==> src/rtl/pkt_cell_writer.sv <==
// Ingress segmentation stage: one free-list cell per beat, one buffer write and link write
// per beat, one descriptor per packet to the traffic manager.
module pkt_cell_writer #(
    parameter int  CELL_ID_W = 12,
    parameter int  MAX_CELLS = 32,
    parameter int  LEN_W     = 14,
    localparam int CNT_W     = $clog2(MAX_CELLS) + 1
) (
    input  logic                 clk_dp,
    input  logic                 rst_dp,
    input  logic                 in_valid,
    output logic                 in_ready,
    input  logic [511:0]         in_data,
    input  logic                 in_sof,
    input  logic                 in_eof,
    input  logic [6:0]           in_len,
    output logic                 alloc_req,
    input  logic                 alloc_valid,
    input  logic [CELL_ID_W-1:0] alloc_id,
    output logic                 wr_valid,
    output logic [CELL_ID_W-1:0] wr_cell_id,
    output logic [511:0]         wr_data,
    output logic                 wr_sof,
    output logic                 wr_eof,
    output logic [6:0]           wr_data_len,
    output logic                 link_we,
    output logic [CELL_ID_W-1:0] link_cell,
    output logic [CELL_ID_W-1:0] link_next,
    output logic                 desc_valid,
    input  logic                 desc_ready,
    output logic [CELL_ID_W-1:0] desc_head,
    output logic [CELL_ID_W-1:0] desc_tail,
    output logic [LEN_W-1:0]     desc_len,
    output logic [CNT_W-1:0]     desc_cells,
    output logic                 desc_err,
    output logic [15:0]          drop_cnt,
    output logic [15:0]          err_cnt
);

    typedef enum logic [1:0] {IDLE, BODY, DISCARD} state_t;

    state_t                 state;
    logic [CELL_ID_W-1:0]   head;
    logic [CELL_ID_W-1:0]   tail;
    logic [LEN_W-1:0]       len_acc;
    logic [CNT_W-1:0]       cells_acc;

    logic                   accept;
    logic                   start;
    logic                   take_cell;
    logic                   trunc;
    logic                   close;
    logic                   drop_inc;
    logic [1:0]             err_inc;
    logic [16:0]            err_sum;
    logic [CNT_W-1:0]       new_cells;
    logic [LEN_W-1:0]       new_len;
    logic [CELL_ID_W-1:0]   new_head;

    // An undrained descriptor only blocks beats that would need a cell; DISCARD always drains.
    always_comb begin
        // NOTE: default assignment first so no path through the block can infer a latch.
        in_ready = 1'b1;
        if (state != DISCARD)
            in_ready = alloc_valid & ~(desc_valid & ~desc_ready);
    end

    assign accept    = in_valid & in_ready;
    assign start     = (state == IDLE);
    assign take_cell = accept & ((state == BODY) | (start & in_sof));
    assign alloc_req = take_cell;

    assign new_cells = start ? CNT_W'(1) : cells_acc + CNT_W'(1);
    assign new_len   = (start ? '0 : len_acc) + LEN_W'(in_len);
    assign new_head  = start ? alloc_id : head;
    assign trunc     = take_cell & ~in_eof & (new_cells == CNT_W'(MAX_CELLS));
    assign close     = take_cell & (in_eof | trunc);

    assign drop_inc  = accept & start & ~in_sof;
    assign err_inc   = {1'b0, accept & (state == BODY) & in_sof} + {1'b0, trunc};
    assign err_sum   = {1'b0, err_cnt} + {15'b0, err_inc};

    always_ff @(posedge clk_dp or posedge rst_dp) begin
        if (rst_dp) begin
            state       <= IDLE;
            head        <= '0;
            tail        <= '0;
            len_acc     <= '0;
            cells_acc   <= '0;
            wr_valid    <= 1'b0;
            wr_cell_id  <= '0;
            wr_data     <= '0;
            wr_sof      <= 1'b0;
            wr_eof      <= 1'b0;
            wr_data_len <= '0;
            link_we     <= 1'b0;
            link_cell   <= '0;
            link_next   <= '0;
            desc_valid  <= 1'b0;
            desc_head   <= '0;
            desc_tail   <= '0;
            desc_len    <= '0;
            desc_cells  <= '0;
            desc_err    <= 1'b0;
            drop_cnt    <= '0;
            err_cnt     <= '0;
        end else begin
            // NOTE: non-blocking everywhere here so every register samples pre-edge values.
            wr_valid <= take_cell;
            link_we  <= take_cell & (state == BODY);

            if (take_cell) begin
                wr_cell_id  <= alloc_id;
                wr_data     <= in_data;
                wr_sof      <= start;
                wr_eof      <= in_eof | trunc;
                wr_data_len <= in_len;
                head        <= new_head;
                tail        <= alloc_id;
                len_acc     <= new_len;
                cells_acc   <= new_cells;
            end

            if (take_cell && state == BODY) begin
                link_cell <= tail;
                link_next <= alloc_id;
            end

            // A drain and a new close in the same cycle: the new descriptor wins.
            if (desc_ready)
                desc_valid <= 1'b0;
            if (close) begin
                desc_valid <= 1'b1;
                desc_head  <= new_head;
                desc_tail  <= alloc_id;
                desc_len   <= new_len;
                desc_cells <= new_cells;
                desc_err   <= trunc;
            end

            if (accept) begin
                case (state)
                    IDLE:    if (in_sof && !in_eof) state <= trunc ? DISCARD : BODY;
                    BODY:    if (in_eof)            state <= IDLE;
                             else if (trunc)        state <= DISCARD;
                    DISCARD: if (in_eof)            state <= IDLE;
                    default:                        state <= IDLE;
                endcase
            end

            if (drop_inc && drop_cnt != 16'hFFFF)
                drop_cnt <= drop_cnt + 16'd1;
            err_cnt <= err_sum[16] ? 16'hFFFF : err_sum[15:0];
        end
    end

endmodule

==> config.mk <==
export PLATFORM = asap7
export DESIGN_NAME = pkt_cell_writer
export DESIGN_NICKNAME = d
export VERILOG_FILES = /design/src/rtl/pkt_cell_writer.sv
export SDC_FILE = /design/constraint.sdc
export NUM_CORES = 2
export LEC_CHECK = 0
export ABC_AREA = 1
export BUFFER_PORTS_ARGS = -buffer_cell BUFx3_ASAP7_75t_R
export CORE_AREA = 1 1 39.3 39.5
export CORNER = TC
export DETAILED_ROUTE_END_ITERATION = 7
export DIE_AREA = 0 0 40.3 40.5
export PLACE_DENSITY_LB_ADDON = 0.08
export SLEW_MARGIN = 15
export SYNTH_ARGS = -nofsm -noshare
export SYNTH_HDL_FRONTEND = slang
export SYNTH_SLANG_ARGS = --single-unit
==> constraint.sdc <==
# times in ps, capacitances in fF
create_clock -name clk_dp -period 3120 [get_ports clk_dp]
set_input_delay 624 -clock clk_dp [delete_from_list [all_inputs] [get_ports clk_dp]]
set_output_delay 624 -clock clk_dp [all_outputs]
set_load 5 [all_outputs]
==> flow_summary.yaml <==
synth:
  synth_seq_cells: 671
  yosys.area_share.simple: 0.155
  synth_area_per_cell_um2: 0.143
  netlist_instances: 3085
  synthXorXnorAreaFrac: 0.0124
  synth-compound-area-share: 0.148
  syn_area_um2: 440
  synth-adder-area-share: 0.00139
  async_reset_ff_frac: 1.00
  synth_comb_area_leader: "simple AND/OR/NAND/NOR gates"
  ys_seq_area_frac: 0.578
  synth_warnings: 1
  synthFlopType: "DFFASRHQNx1"
  synthDistinctLibCells: 39
sta:
  holdWs_ps: 56.9
  fin_crit_ps: 1469
  finalCritPeriodShare: 0.471
  setup_viol: 0
  fmax_mhz: 681
  rsz0062_at_grt: "no"
  relSlewSlack: 0.0634
  fin_worst_skew_ps: 11.3
  finalMaxSlewViolations: 0
  tightest_slew_ps: 300
  setup_tns_ps: 0
  hold_viol_final: 0
setup_path:
  rrSetupSlack_ps: 2275
  crit_top_cell: "BUFx3"
  rr_endpoint: "wr_data[370]"
  start_kind: "input pin"
  r2r_cells: 7
  cp_num_buf_inv: 3
  critPathTopFamily: "simple AND/OR/NAND/NOR gates"
  slowest_delay_ps: 80
  required_ps: 2496
  critical_path.max_fanout: 46
  critical_path_class: "in2out"
  arrival_ps: 845
  crit_start: "in_sof"
  crit_chain: "BUFx3, AO21x2, NAND2x2, INVx2, BUFx3"
  cp_slowest_cell: "NAND2x2"
  r2r-start: "state[1]"
  end_kind: "primary output"
clocking:
  cts_tree: "done"
  numCtsBuffers: 42
  htreeDepth: 2
  clkTransAtPathRegs_ps: 17
  clk_latency_ps: 102
  clock-root-buffer: "BUFx8"
  clk_path_buf_depth: 3
  cts.repair.resized: 0
  cts_sinks: 671
  ctsHoldBuffers: 0
  cts.repair_timing.setup_buffer_count: 0
floorplan:
  rows: 142
  die_h_um: 40.5
  io_pins: 1177
  die_w_um: 40.3
  start_util: 0.300
  core_um2: 1470
  dieArea_um2: 1630
global_route:
  grtUsagem4: 0.0900
  m2_usage: 0.230
  grt_pass1_wl_um: 22400
  use_m3: 0.209
  top_usage_layer: "M2"
  grt_overflow: 0
  grt_max_degree: 158
  grt_pass1_vias: 30200
  track_usage: 0.116
worst_hold_path:
  worstHoldPathType: "reg2reg"
  hold_end: "desc_err"
  holdPathStages: 1
  min_from: "desc_err"
detailed_routing:
  first_iter_violations: 907
  wl_per_cell_um: 3.16
  dr.pass1.iters: 4
  drc_errors: 0
  postRouteAntennaNets: 0
  viasPerCell: 6.82
  vias: 35400
  wirelength_um: 16400
power:
  p_leak_uw: 0.423
  ir_worst_vdd_mv: 1.05
  cellPowerDensity_nw_per_um2: 2410
finish:
  final_common_cell: "BUFx3"
  fin_nets: 5345
  final_cell_mix: "1191 x BUFx3, 680 x INVx1, 671 x DFFASRHQNx1, 671 x TIEHIx1, 621 x AO21x1"
  drive_gt1_frac: 0.288
  antenna-diode-count: 0
  syn2layout_area_growth_pct: 34.2
place:
  hpwl_um: 12400
  port-buffer-count: 1176
  place_congestion: 0.598
run:
  timing.max_cap.violations: 0
run_status:
  status: "finished clean"
## final cells by class
| type | count | area [µm²] |
|---|---|---|
| Clock buffer | 70 | 17.0 |
| Timing Repair Buffer | 1212 | 109 |
| Tap cell | 356 | 10.4 |
| Fill cell | 7786 | 875 |
| Clock inverter | 6 | 0.481 |
| Tie cell | 671 | 29.3 |
| Multi-Input combinational cell | 1518 | 139 |
| Sequential cell | 671 | 254 |
| Inverter | 688 | 30.3 |
## cells in the mapped netlist (all sizes together) (6+ instances only)
cell type / count / area share
AND2: 20 / 0.0041
AND3: 530 / 0.11
AO21: 649 / 0.13
AOI21: 22 / 0.0058
BUF: 207 / 0.037
DFFASRHQN: 671 / 0.58
INV: 688 / 0.069
NAND2: 52 / 0.011
NOR2: 143 / 0.028
OA21: 8 / 0.0019
OAI21: 30 / 0.0080
XNOR2: 6 / 0.0022
XOR2: 28 / 0.010
## kinds of logic (layout without fill, tap and decap cells)
| logic type | count (synthesis) | count (layout) |
|---|---|---|
| adders and majority gates | 3 | 3 |
| AOI/OAI and AO/OA | 715 | 715 |
| buffers and inverters | 895 | 1976 |
| xor gates and xnor gates | 34 | 34 |
| DFF | 671 | 671 |
| other | 1 | 671 |
| and+or+nand+nor | 766 | 766 |
## sequential cells by signal, indices dropped and copies added, names as in the netlist, 2 cells and up
register     cells
desc_head       12
len_acc         14
head            12
link_cell       12
wr_cell_id      12
desc_cells       6
wr_data        512
drop_cnt        16
cells_acc        6
state            2
desc_len        14
wr_data_len      7
link_next       12
err_cnt         16
desc_tail       12
## per-layer routing
metal	share of wire	vias to the layer above	routed length [µm]
M1	-	12400	-
M3	0.43	2397	7010
M6	0.00085	6	14
M5	0.075	14	1220
M7	0	-	0
M2	0.33	19800	5440
M4	0.17	767	2730
## metrics by stage
stage | cells | utilization | setup slack, ps | power [µW] | cell area [µm²]
after detailed placement | 5108 | 0.389 | 1643 | 1220 | 570
after global placement | 5108 | 0.389 | 1646 | 1220 | 570
after CTS | 5184 | 0.401 | 1642 | 1430 | 588
final | 5192 | 0.403 | 1651 | 1420 | 591
after floorplan | 3755 | - | 616 | 966 | 469
after global routing | 5192 | 0.403 | 1638 | 1470 | 591
## how the worst max path moves through the flow
stage,end,slack (ps),cells past startpoint
after floorplan,cells_acc[0],616,1
after global routing,alloc_req,1638,5
after CTS,alloc_req,1642,5
final,alloc_req,1651,5
after global placement,alloc_req,1646,5
after detailed placement,alloc_req,1643,5
## report_power, final
part / internal [µW] / switching, µW
sequential: 416 / 43.6
clock: 113 / 94.8
combinational: 290 / 466
Power figures use the tool's default switching activity.
